### src/rtl/counter_pkg.sv
// Shared counter-library definitions: JK cell encodings, direction codes and
// the JK next-state helper used by every storage cell.
package counter_pkg;

    localparam logic [1:0] JK_HOLD   = 2'b00;
    localparam logic [1:0] JK_RESET  = 2'b01;
    localparam logic [1:0] JK_SET    = 2'b10;
    localparam logic [1:0] JK_TOGGLE = 2'b11;

    localparam logic DIR_DOWN = 1'b0;
    localparam logic DIR_UP   = 1'b1;

    function automatic logic jk_next(input logic q, input logic [1:0] jk);
        logic nxt;
        case (jk)
            JK_HOLD:   nxt = q;
            JK_RESET:  nxt = 1'b0;
            JK_SET:    nxt = 1'b1;
            JK_TOGGLE: nxt = ~q;
            default:   nxt = q;
        endcase
        return nxt;
    endfunction

endpackage

### src/rtl/jk_cell.sv
// One JK storage bit with asynchronous active-low reset to 0.
module jk_cell
    import counter_pkg::*;
(
    input  logic clk,
    input  logic rst_n,
    input  logic j,
    input  logic k,
    output logic q
);

    logic q_r;

    // JK state update from the {j,k} encoding
    always_ff @(posedge clk or negedge rst_n) begin
        if (!rst_n) begin
            q_r <= 1'b0;
        end else begin
            q_r <= jk_next(q_r, {j, k});
        end
    end

    assign q = q_r;

endmodule

### src/rtl/jk_updown_counter.sv
// Parametrised up/down modulo counter built from a row of JK cells, with
// clear, saturating load, terminal count and a registered wrap pulse.
module jk_updown_counter
    import counter_pkg::*;
#(
    parameter int WIDTH   = 3,
    parameter int MODULUS = 2 ** WIDTH
) (
    input  logic             clk,
    input  logic             rst_n,
    input  logic             en,
    input  logic             up_dn,
    input  logic             clr,
    input  logic             load,
    input  logic [WIDTH-1:0] load_val,
    output logic [WIDTH-1:0] count,
    output logic [WIDTH-1:0] count_bar,
    output logic             tc,
    output logic             wrap
);

    localparam logic [WIDTH-1:0] MAX_VAL_C = WIDTH'(MODULUS - 1);
    localparam logic [WIDTH:0]   MOD_EXT_C = (WIDTH + 1)'(MODULUS);

    logic [WIDTH-1:0] count_s;
    logic [WIDTH-1:0] t_step_s;
    logic [WIDTH-1:0] t_s;
    logic [WIDTH-1:0] d_s;
    logic [WIDTH-1:0] j_s;
    logic [WIDTH-1:0] k_s;
    logic [WIDTH-1:0] load_sat_s;
    logic             at_max_s;
    logic             at_zero_s;
    logic             force_s;
    logic             wrap_next_s;
    logic             wrap_r;

    assign at_max_s  = (count_s == MAX_VAL_C);
    assign at_zero_s = (count_s == {WIDTH{1'b0}});

    // Ripple toggle terms: bit i flips when all lower bits are 1 (up) or 0 (down)
    always_comb begin
        logic carry_v;
        carry_v  = 1'b1;
        t_step_s = {WIDTH{1'b0}};
        for (int i = 0; i < WIDTH; i++) begin
            t_step_s[i] = carry_v;
            if (up_dn == DIR_UP) begin
                carry_v = carry_v & count_s[i];
            end else begin
                carry_v = carry_v & ~count_s[i];
            end
        end
    end

    // Out-of-range load values clamp to the top of the count range
    always_comb begin
        if ({1'b0, load_val} < MOD_EXT_C) begin
            load_sat_s = load_val;
        end else begin
            load_sat_s = MAX_VAL_C;
        end
    end

    // Priority clr > load > count; wraps take the forced-value path
    always_comb begin
        force_s     = 1'b0;
        d_s         = {WIDTH{1'b0}};
        t_s         = {WIDTH{1'b0}};
        wrap_next_s = 1'b0;
        if (clr) begin
            force_s = 1'b1;
        end else if (load) begin
            force_s = 1'b1;
            d_s     = load_sat_s;
        end else if (en) begin
            if (up_dn == DIR_UP) begin
                if (at_max_s) begin
                    force_s     = 1'b1;
                    wrap_next_s = 1'b1;
                end else begin
                    t_s = t_step_s;
                end
            end else begin
                if (at_zero_s) begin
                    force_s     = 1'b1;
                    d_s         = MAX_VAL_C;
                    wrap_next_s = 1'b1;
                end else begin
                    t_s = t_step_s;
                end
            end
        end else begin
            t_s = {WIDTH{1'b0}};
        end
    end

    assign j_s = force_s ? d_s  : t_s;
    assign k_s = force_s ? ~d_s : t_s;

    for (genvar gi = 0; gi < WIDTH; gi++) begin : g_cell
        jk_cell u_cell (
            .clk   (clk),
            .rst_n (rst_n),
            .j     (j_s[gi]),
            .k     (k_s[gi]),
            .q     (count_s[gi])
        );
    end

    // Wrap pulse register, cleared by reset so a pending pulse is dropped
    always_ff @(posedge clk or negedge rst_n) begin
        if (!rst_n) begin
            wrap_r <= 1'b0;
        end else begin
            wrap_r <= wrap_next_s;
        end
    end

    assign count     = count_s;
    assign count_bar = ~count_s;
    assign tc        = en & ((up_dn & at_max_s) | (~up_dn & at_zero_s));
    assign wrap      = wrap_r;

endmodule

### config.mk
export PLATFORM = ihp-sg13g2
export DESIGN_NAME = jk_updown_counter
export DESIGN_NICKNAME = d
export VERILOG_FILES = /design/src/rtl/counter_pkg.sv /design/src/rtl/jk_cell.sv /design/src/rtl/jk_updown_counter.sv
export SDC_FILE = /design/constraint.sdc
export NUM_CORES = 1
export LEC_CHECK = 0
export ABC_AREA = 1
export BUFFER_PORTS_ARGS = -buffer_cell sg13g2_buf_2
export CAP_MARGIN = 30
export CORE_AREA = 20 20 83 86
export CTS_CLUSTER_SIZE = 7
export DETAILED_ROUTE_END_ITERATION = 8
export DIE_AREA = 0 0 103 106
export GPL_ROUTABILITY_DRIVEN = 0
export PLACE_DENSITY_LB_ADDON = 0.25
export SLEW_MARGIN = 20
export SYNTH_ARGS = -nofsm -noshare
export SYNTH_HDL_FRONTEND = slang
export SYNTH_HIERARCHICAL = 1
export SYNTH_SLANG_ARGS = --single-unit
### constraint.sdc
create_clock -name clk -period 0.8 [get_ports clk]
set_input_delay 0.12 -clock clk [delete_from_list [all_inputs] [get_ports clk]]
set_output_delay 0.12 -clock clk [all_outputs]
set_load 0.01 [all_outputs]
==> results of run 1 <==
## synth_stat cells
library cell,instances
nand2_1,22
o21ai_1,3
and2_1,1
nand3_1,3
nand2_2,12
inv_2,7
dfrbpq_1,4
inv_1,8
nor2_1,4
nor2_2,2
nor3_2,1
## worst register-to-register path, stage delays in order (launching register included)
cell      delay, ns
dfrbpq_2       0.20
nor2_2         0.10
nand3_1        0.14
nand2_1        0.07
nand2_2        0.06
nand2_2        0.04
nand2_2        0.05
inv_2          0.03
nand2_2        0.04
nand2_2        0.03
## timing repair
action | 4_1_cts | 5_1_grt
gates resized for setup | 9 | 3
pin swaps | 8 | 4
setup buffers | 2 | 1
endpoints found under the setup margin | 4 | 4
## cell families (layout without fill, tap and decap cells)
| kind of cell | Yosys count | count (layout) | share of synthesized area |
|---|---|---|---|
| AOI/OAI and AO/OA | 3 | 3 | 0.0383 |
| buffers and inverters | 15 | 51 | 0.133 |
| DFF | 4 | 4 | 0.276 |
| and+or+nand+nor | 45 | 45 | 0.554 |
## worst min path at each step
stage	to	slack, ns
2_1_floorplan	wrap$_DFF_PN0_	0.22
3_3_place_gp	g_cell[0].u_cell/q$_DFFE_PN0N_	0.32
3_5_place_dp	g_cell[0].u_cell/q$_DFFE_PN0N_	0.32
4_1_cts	g_cell[0].u_cell/q$_DFFE_PN0N_	0.18
5_1_grt	g_cell[0].u_cell/q$_DFFE_PN0N_	0.17
6_report	g_cell[0].u_cell/q$_DFFE_PN0N_	0.17
## layout make-up
cell class                      instances  share of cell area
Multi-Input combinational cell         48               0.440
Timing Repair Buffer                   32               0.247
Sequential cell                         4               0.189
Inverter                               15              0.0920
Clock buffer                            4              0.0324
## metrics by stage
step / total power, uW / cell area [um^2] / setup TNS, ns / hold WS, ns / worst slack (ns)
2_1_floorplan: 456 / 728 / -0.0470 / 0.217 / -0.0167
3_3_place_gp: 566 / 969 / -0.240 / 0.323 / -0.0908
3_5_place_dp: 569 / 969 / -0.228 / 0.323 / -0.0876
4_1_cts: 728 / 1050 / -0.324 / 0.176 / -0.106
5_1_grt: 778 / 1070 / -0.639 / 0.170 / -0.172
6_report: 726 / 1070 / -0.280 / 0.175 / -0.106
## where the power goes
| group | switching, uW | total [uW] | internal [uW] |
|---|---|---|---|
| Clock | 55.1 | 142 | 87.2 |
| Combinational | 145 | 260 | 115 |
| Sequential | 16.2 | 324 | 308 |
| Total | 216 | 726 | 510 |
## state kept, by name, summed over array words and instances (netlist names)
| name | cells |
|---|---|
| g_cell.u_cell/q | 3 |
| wrap | 1 |
## layer usage
layer / wire [um] / share of wire / vias up
Metal1: - / - / 269
Metal2: 850 / 0.51 / 186
Metal3: 778 / 0.47 / 6
Metal4: 33 / 0.020 / 0
Metal5: 0 / 0 / -
==> results.json, run 1 <==
{
  "power_density_nw_per_um2": 682,
  "use_metal2": 0.0616,
  "grt_pass1_vias": 470,
  "hold_viol_final": 0,
  "fin_cells": 103,
  "netlist.area_leader.share": 0.276,
  "maxSlewHeadroom": 0.942,
  "drv_fanout": 0,
  "grt_pass1_wl_mm": 2.74,
  "cp_common_cell": "nand2_2",
  "rows": 16,
  "final_cell_mix": "25 x nand2_2, 20 x buf_2, 16 x buf_1",
  "grt_antenna_before_repair": 0,
  "drt_iter0_drc": 25,
  "overflow": 0,
  "clockBufferDepth": 2,
  "multiInputGateArea_um2": 468,
  "finalWorstSetupSlack_ns": -0.106,
  "ant_nets": 0,
  "path_clk_slew_ns": 0.03,
  "dieArea_um2": 10900,
  "syn-num-nets": 76,
  "worstPathRequired_ns": 0.68,
  "crit_cells": 7,
  "route.detailed.drc": 0,
  "die_y_um": 106,
  "synth.distinct_cells": 11,
  "crit_chain": "nor2_2, nand2_2, nand2_2, nand2_2, buf_1, inv_1, buf_2",
  "critPathCapture": "tc",
  "r2r_end": "g_cell[1].u_cell/q$_DFFE_PN0N_",
  "slowest_delay_ns": 0.20,
  "clkLatencyLatePin_ns": 0.14,
  "final_common_cell": "nand2_2",
  "port_buffers": 16,
  "synthTopCellsByArea": "dfrbpq_1 28%, nand2_1 22%, nand2_2 18%",
  "cpLargestDelayFamily": "simple AND/OR/NAND/NOR gates",
  "ff2ff_setup_slack_ns": -0.06,
  "yosysWarnings": 6,
  "min_period_ns": 0.906,
  "hp-class": "input port to asynchronous set/reset pin",
  "crit_path_end_kind": "output port",
  "ff2ff_path_depth": 9,
  "utilization": 0.282,
  "syn_avg_cell_area_um2": 10.6,
  "yosysTopAreaCell": "dfrbpq_1",
  "drive_gt1_frac": 0.583,
  "cts.sinks": 4,
  "vias_per_cell": 4.48,
  "finClkSkew_ns": 0.00299,
  "violations": "setup timing",
  "max_cap_violations": 0,
  "cp_slowest_cell": "dfrbpq_2",
  "status": "complete, but fails checks",
  "metal3_usage": 0.0352,
  "grt_util_all_layers": 0.0232,
  "synth_seq_area_share": 0.276,
  "tritoncts": "done",
  "hpwlAfterDp_mm": 1.41,
  "critPathLaunchType": "flip-flop",
  "rsz0062_at_grt": "yes",
  "io_pins": 17,
  "critPathMaxFanout": 4,
  "min_period_over_period": 1.13,
  "r2r_start": "g_cell[0].u_cell/q$_DFFE_PN0N_",
  "path_class": "flip-flop to output port",
  "dpl.cell_count": 96,
  "busiest_layer": "Metal2",
  "slew_violations": 0,
  "grt_use_metal4": 0,
  "setup_viol": 4,
  "regArea_um2": 201,
  "tapCellCount": 0,
  "fp.dieW_um": 103,
  "ctsHoldBuffers": 0,
  "cts_root_buf": "buf_2",
  "syn_to_final_growth_pct": 49.7,
  "nFillCells": 275,
  "crit_path_start": "g_cell[1].u_cell/q$_DFFE_PN0N_",
  "syn_area_um2": 711,
  "fp.coreArea_um2": 3770,
  "cts_buffers": 3,
  "grt_max_degree": 5,
  "ys_seq_elements": 4,
  "post_drt_wl_per_cell_um": 16.1,
  "totalWireLength_mm": 1.66,
  "htree_num_levels": 1,
  "p_leak_uw": 0.172,
  "start_util": 0.188,
  "diodes": 0,
  "peakVddDrop_v": 0.00194,
  "tightest_slew_ns": 0.144,
  "syn_inst": 67,
  "vias": 461,
  "cp.arrival_ns": 0.79,
  "final_nets": 113,
  "fmax_mhz": 1100,
  "dr.pass1.iters": 4,
  "crit_buf_inv": 3
}
(Power assumes the default switching activity.)
==> run 2: changes to the inputs <==
Settings changed: BUFFER_PORTS_ARGS -buffer_cell sg13g2_buf_2 to -buffer_cell sg13g2_buf_4, PLACE_DENSITY from default to 0.45, PLACE_DENSITY_LB_ADDON 0.25 to default.
==> results.json, run 2 (same netlist as run 1, synthesis figures left out) <==
{
  "crit_path_end_kind": "flip-flop",
  "cpLargestDelayFamily": "simple AND/OR/NAND/NOR gates",
  "totalWireLength_mm": 1.79,
  "drt_iter0_drc": 15,
  "overflow": 0,
  "switching_power_uw": 221,
  "p_total_uw": 781,
  "power_density_nw_per_um2": 640,
  "grt_util_all_layers": 0.0245,
  "grt_antenna_before_repair": 0,
  "route.detailed.drc": 0,
  "io_pins": 17,
  "slew_violations": 0,
  "dpl.cell_count": 98,
  "drv_fanout": 0,
  "ant_nets": 0,
  "final_common_cell": "nand2_2",
  "maxSlewHeadroom": 0.940,
  "critPathLaunchType": "flip-flop",
  "dieArea_um2": 10900,
  "finClkSkew_ns": 0.00355,
  "hold_ws_ns": 0.172,
  "crit_chain": "nand2_2, buf_2, buf_2, nor2_2, o21ai_1, nand2_2, inv_2, nand2_2, nand2_2",
  "max_cap_violations": 0,
  "hold_viol_final": 0,
  "final_nets": 119,
  "dr.pass1.iters": 2,
  "tritoncts": "done",
  "path_class": "flip-flop to flip-flop",
  "p_comb_frac": 0.408,
  "cts_root_buf": "buf_2",
  "drive_gt1_frac": 0.606,
  "rows": 16,
  "diodes": 0,
  "fmax_mhz": 1130,
  "p_sw_frac": 0.283,
  "port_buffers": 16,
  "rsz0062_at_grt": "yes",
  "crit_buf_inv": 3,
  "fp.dieW_um": 103,
  "clockBufferDepth": 2,
  "violations": "setup timing",
  "cts.sinks": 4,
  "slowest_delay_ns": 0.20,
  "cp.arrival_ns": 0.90,
  "p_int_uw": 560,
  "tightest_slew_ns": 0.150,
  "syn_to_final_growth_pct": 71.4,
  "tapCellCount": 0,
  "p_leak_uw": 0.165,
  "post_drt_wl_per_cell_um": 16.4,
  "cp_common_cell": "nand2_2",
  "grt_max_degree": 6,
  "die_y_um": 106,
  "critPathMaxFanout": 3,
  "min_period_ns": 0.884,
  "clkLatencyLatePin_ns": 0.14,
  "hpwlAfterDp_mm": 1.46,
  "final_cell_mix": "26 x nand2_2, 19 x buf_1, 15 x buf_4",
  "grt_pass1_vias": 535,
  "worstPathRequired_ns": 0.82,
  "peakVddDrop_v": 0.00149,
  "finalWorstSetupSlack_ns": -0.0836,
  "path_clk_slew_ns": 0.03,
  "cts_buffers": 3,
  "setup_viol": 4,
  "vias": 471,
  "clockPowerShare": 0.176,
  "tns_ns": -0.270,
  "seqPwrFrac": 0.416,
  "status": "complete, but fails checks",
  "fin_cells": 109,
  "start_util": 0.188,
  "grt_pass1_wl_mm": 2.91,
  "cp_slowest_cell": "dfrbpq_2",
  "fp.coreArea_um2": 3770,
  "vias_per_cell": 4.32,
  "min_period_over_period": 1.10,
  "largest_reg_flops": 3,
  "hp-class": "input port to asynchronous set/reset pin",
  "htree_num_levels": 1
}
==> run 2: repair_timing <==
action	in CTS	in global routing
hold buffers	0	0
setup endpoints to repair	5	5
gates resized for setup	14	5
pin swaps	13	11
setup buffers	7	0
==> run 2: routing by layer <==
metal   part of all wire  wire (um)  up-vias  track usage
Metal2              0.50        890      191       0.0556
Metal1                 -          -      280            -
Metal5                 0          0        -            0
Metal4                 0          0        0            0
Metal3              0.50        902        0       0.0438
==> run 2: worst register-to-register path, delay by kind of cell, from the launching register on <==
kind / cells / stage delay, ns
buffers and inverters: 3 / 0.20
AND/OR/NAND/NOR: 5 / 0.23
flip-flops: 1 / 0.20
AO/OA/AOI/OAI: 1 / 0.15
==> run 2: area by class of cell <==
type,instances,area [um^2]
flip-flops and latches,4,201
repair buffers,38,408
inverters,15,99.8
fillers,275,2550
multi-input cells,48,475
clock buffers,4,34.5
==> run 2: final timing paths <==
check	from	endpoint	slack, ns	cells past startpoint
worst max-delay path	g_cell[0].u_cell/q$_DFFE_PN0N_	g_cell[1].u_cell/q$_DFFE_PN0N_	-0.08	9
worst max register to register	g_cell[0].u_cell/q$_DFFE_PN0N_	g_cell[1].u_cell/q$_DFFE_PN0N_	-0.08	9
max in group asynchronous	rst_n	g_cell[1].u_cell/q$_DFFE_PN0N_	0.60	1
worst min register to register	g_cell[1].u_cell/q$_DFFE_PN0N_	g_cell[1].u_cell/q$_DFFE_PN0N_	0.41	3
min in group clk	clr	wrap$_DFF_PN0_	0.27	4
worst min-delay path	rst_n	g_cell[0].u_cell/q$_DFFE_PN0N_	0.17	1
==> run 2: metrics by stage <==
step / setup slack [ns] / cell area, um^2 / utilization
floorplan: -0.0167 / 728 / -
global placement: -0.0659 / 1070 / 0.283
detailed placement: -0.0828 / 1070 / 0.283
CTS: -0.0826 / 1200 / 0.319
global route: -0.161 / 1220 / 0.323
finish: -0.0836 / 1220 / 0.323
==> run 2: power groups by stage <==
stage	registers, uW	logic, uW	clock network [uW]
2_1_floorplan	343	114	0
3_3_place_gp	329	271	0
3_5_place_dp	328	275	0
4_1_cts	326	316	139
5_1_grt	328	353	147
6_report	325	318	137
==> run 3: changes to the inputs <==
Settings changed: PLACE_DENSITY 0.45 to 0.42, SYNTH_HIERARCHICAL 1 to default.
==> results.json, run 3 <==
{
  "status": "complete, but fails checks",
  "violations": "setup timing",
  "min_period_over_period": 1.05,
  "critPathMaxFanout": 3,
  "syn_inst": 55,
  "ant_nets": 0,
  "start_util": 0.162,
  "cp.arrival_ns": 0.86,
  "syn_avg_cell_area_um2": 11.1,
  "hp-class": "input port to asynchronous set/reset pin",
  "grt_util_all_layers": 0.0230,
  "p_total_uw": 696,
  "ys.flop_type": "dfrbpq_1",
  "route.detailed.drc": 0,
  "syn_area_um2": 610,
  "max_cap_violations": 0,
  "post_drt_wl_per_cell_um": 19.6,
  "maxSlewHeadroom": 0.946,
  "design_area_um2": 1090,
  "tns_ns": -0.0865,
  "fp.coreArea_um2": 3770,
  "power_density_nw_per_um2": 642,
  "slew_violations": 0,
  "fmax_mhz": 1190,
  "rows": 16,
  "cts_buffers": 3,
  "final_nets": 99,
  "path_class": "flip-flop to flip-flop",
  "yosysMostFrequentCell": "nand2_1",
  "path_clk_slew_ns": 0.03,
  "setup_viol": 4,
  "worstPathRequired_ns": 0.82,
  "rsz0062_at_grt": "yes",
  "synth.distinct_cells": 15,
  "tightest_slew_ns": 0.135,
  "ys_seq_elements": 4,
  "syn_to_final_growth_pct": 78.0,
  "cts.sinks": 4,
  "pre_cts_ws_ns": -0.0475,
  "clockBufferDepth": 2,
  "hold_viol_final": 0,
  "diodes": 0,
  "vias_per_cell": 5.00,
  "grt_pass1_wl_mm": 2.58,
  "finalWorstSetupSlack_ns": -0.0407,
  "totalWireLength_mm": 1.73,
  "grt_antenna_before_repair": 0,
  "min_period_ns": 0.841,
  "die_y_um": 106,
  "fin_cells": 88,
  "grt_max_degree": 6,
  "drive_gt1_frac": 0.511,
  "fp.dieW_um": 103,
  "synth_seq_area_share": 0.321,
  "dpl.cell_count": 78,
  "overflow": 0,
  "hpwlAfterDp_mm": 1.35,
  "drv_fanout": 0,
  "final_cell_mix": "13 x nand2_1, 13 x buf_4, 12 x buf_1",
  "htree_num_levels": 1,
  "clkLatencyLatePin_ns": 0.14,
  "io_pins": 17,
  "tritoncts": "done",
  "dr.pass1.iters": 4,
  "nFillCells": 278,
  "finClkSkew_ns": 0.00276,
  "yosysTopAreaCell": "dfrbpq_1",
  "p_leak_uw": 0.173,
  "netlist.area_leader.share": 0.321,
  "synth_common_cells": "18 x nand2_1, 7 x inv_1, 5 x a21oi_1, 5 x nand3_1, 4 x dfrbpq_1",
  "grt_pass1_vias": 442,
  "port_buffers": 16,
  "peakVddDrop_v": 0.00316,
  "yosysWarnings": 1,
  "drt_iter0_drc": 19,
  "crit_path_end_kind": "flip-flop",
  "tapCellCount": 0,
  "dieArea_um2": 10900,
  "ctsHoldBuffers": 0,
  "synthTopCellsByArea": "dfrbpq_1 32%, nand2_1 21%, a21oi_1 7.4%",
  "vias": 440,
  "place_area_um2": 893,
  "largest_reg_flops": 3,
  "syn-num-nets": 64,
  "cts_root_buf": "buf_2",
  "critPathLaunchType": "flip-flop"
}
## run 3: changes by cell type after synthesis, sizes merged, moves of 3 or more
cell   before  now
inv        15    8
nand2      34   19
a21oi       0    6
buf         0    3
## run 3: area by class of cell
| type | count | area [um^2] | share of cell area |
|---|---|---|---|
| multi-input combinational | 40 | 374 | 0.344 |
| clock buffer | 3 | 27.2 | 0.0251 |
| sequential | 4 | 201 | 0.186 |
| timing repair buffer | 33 | 421 | 0.388 |
| inverter | 8 | 61.7 | 0.0569 |
## run 3: timing repair
action / 4_1_cts / 5_1_grt
endpoints found under the setup margin: 6 / 7
setup buffers: 3 / 4
endpoints found under the hold margin: 0 / 0
pin swaps: 4 / 5
gates resized for setup: 14 / 13
## run 3: final timing paths
kind | from | to | slack (ns) | depth (start not counted)
worst max-delay path | g_cell[0].u_cell.q$_DFFE_PN0N_ | g_cell[2].u_cell.q$_DFFE_PN0N_ | -0.04 | 8
worst min-delay path | rst_n | g_cell[0].u_cell.q$_DFFE_PN0N_ | 0.17 | 1
worst max register to register | g_cell[0].u_cell.q$_DFFE_PN0N_ | g_cell[2].u_cell.q$_DFFE_PN0N_ | -0.04 | 8
worst min register to register | g_cell[2].u_cell.q$_DFFE_PN0N_ | g_cell[2].u_cell.q$_DFFE_PN0N_ | 0.43 | 3
max in group asynchronous | rst_n | g_cell[1].u_cell.q$_DFFE_PN0N_ | 0.61 | 1
min in group clk | en | g_cell[0].u_cell.q$_DFFE_PN0N_ | 0.21 | 3
## run 3: routing by layer
| layer | GRT usage | vias to the layer above | routed length [um] |
|---|---|---|---|
| Metal1 | - | 242 | - |
| Metal2 | 0.0575 | 188 | 895 |
| Metal4 | 0 | 0 | 31 |
| Metal3 | 0.0375 | 10 | 800 |
| Metal5 | 0 | - | 0 |
## run 3: logic make-up (layout without fill, tap and decap cells)
kind of cell           after synthesis  count (layout)  synth area share
AND/OR/NAND/NOR                     31              31             0.408
buffers and inverters               11              44             0.116
flip-flops                           4               4             0.321
AO/OA/AOI/OAI                        9               9             0.155
## run 3: per-stage QoR
stage	util	hold WS, ns
after floorplan	-	0.217
after global placement	0.237	0.312
after detailed placement	0.237	0.313
after CTS	0.262	0.170
after global routing	0.288	0.164
final	0.288	0.170
## run 3: power breakdown
group / internal [uW] / switching, uW
logic: 148 / 111
clock network: 73.0 / 48.0
registers: 299 / 16.8
## run 3: critical path, stage by stage (launching register included)
cell and delay [ns]:
dfrbpq_2 0.20, nor2_2 0.08, buf_1 0.09, o21ai_1 0.06, nand2_1 0.05, nand3_1 0.10
nand2_1 0.06, nand2_1 0.05, nand2_1 0.03
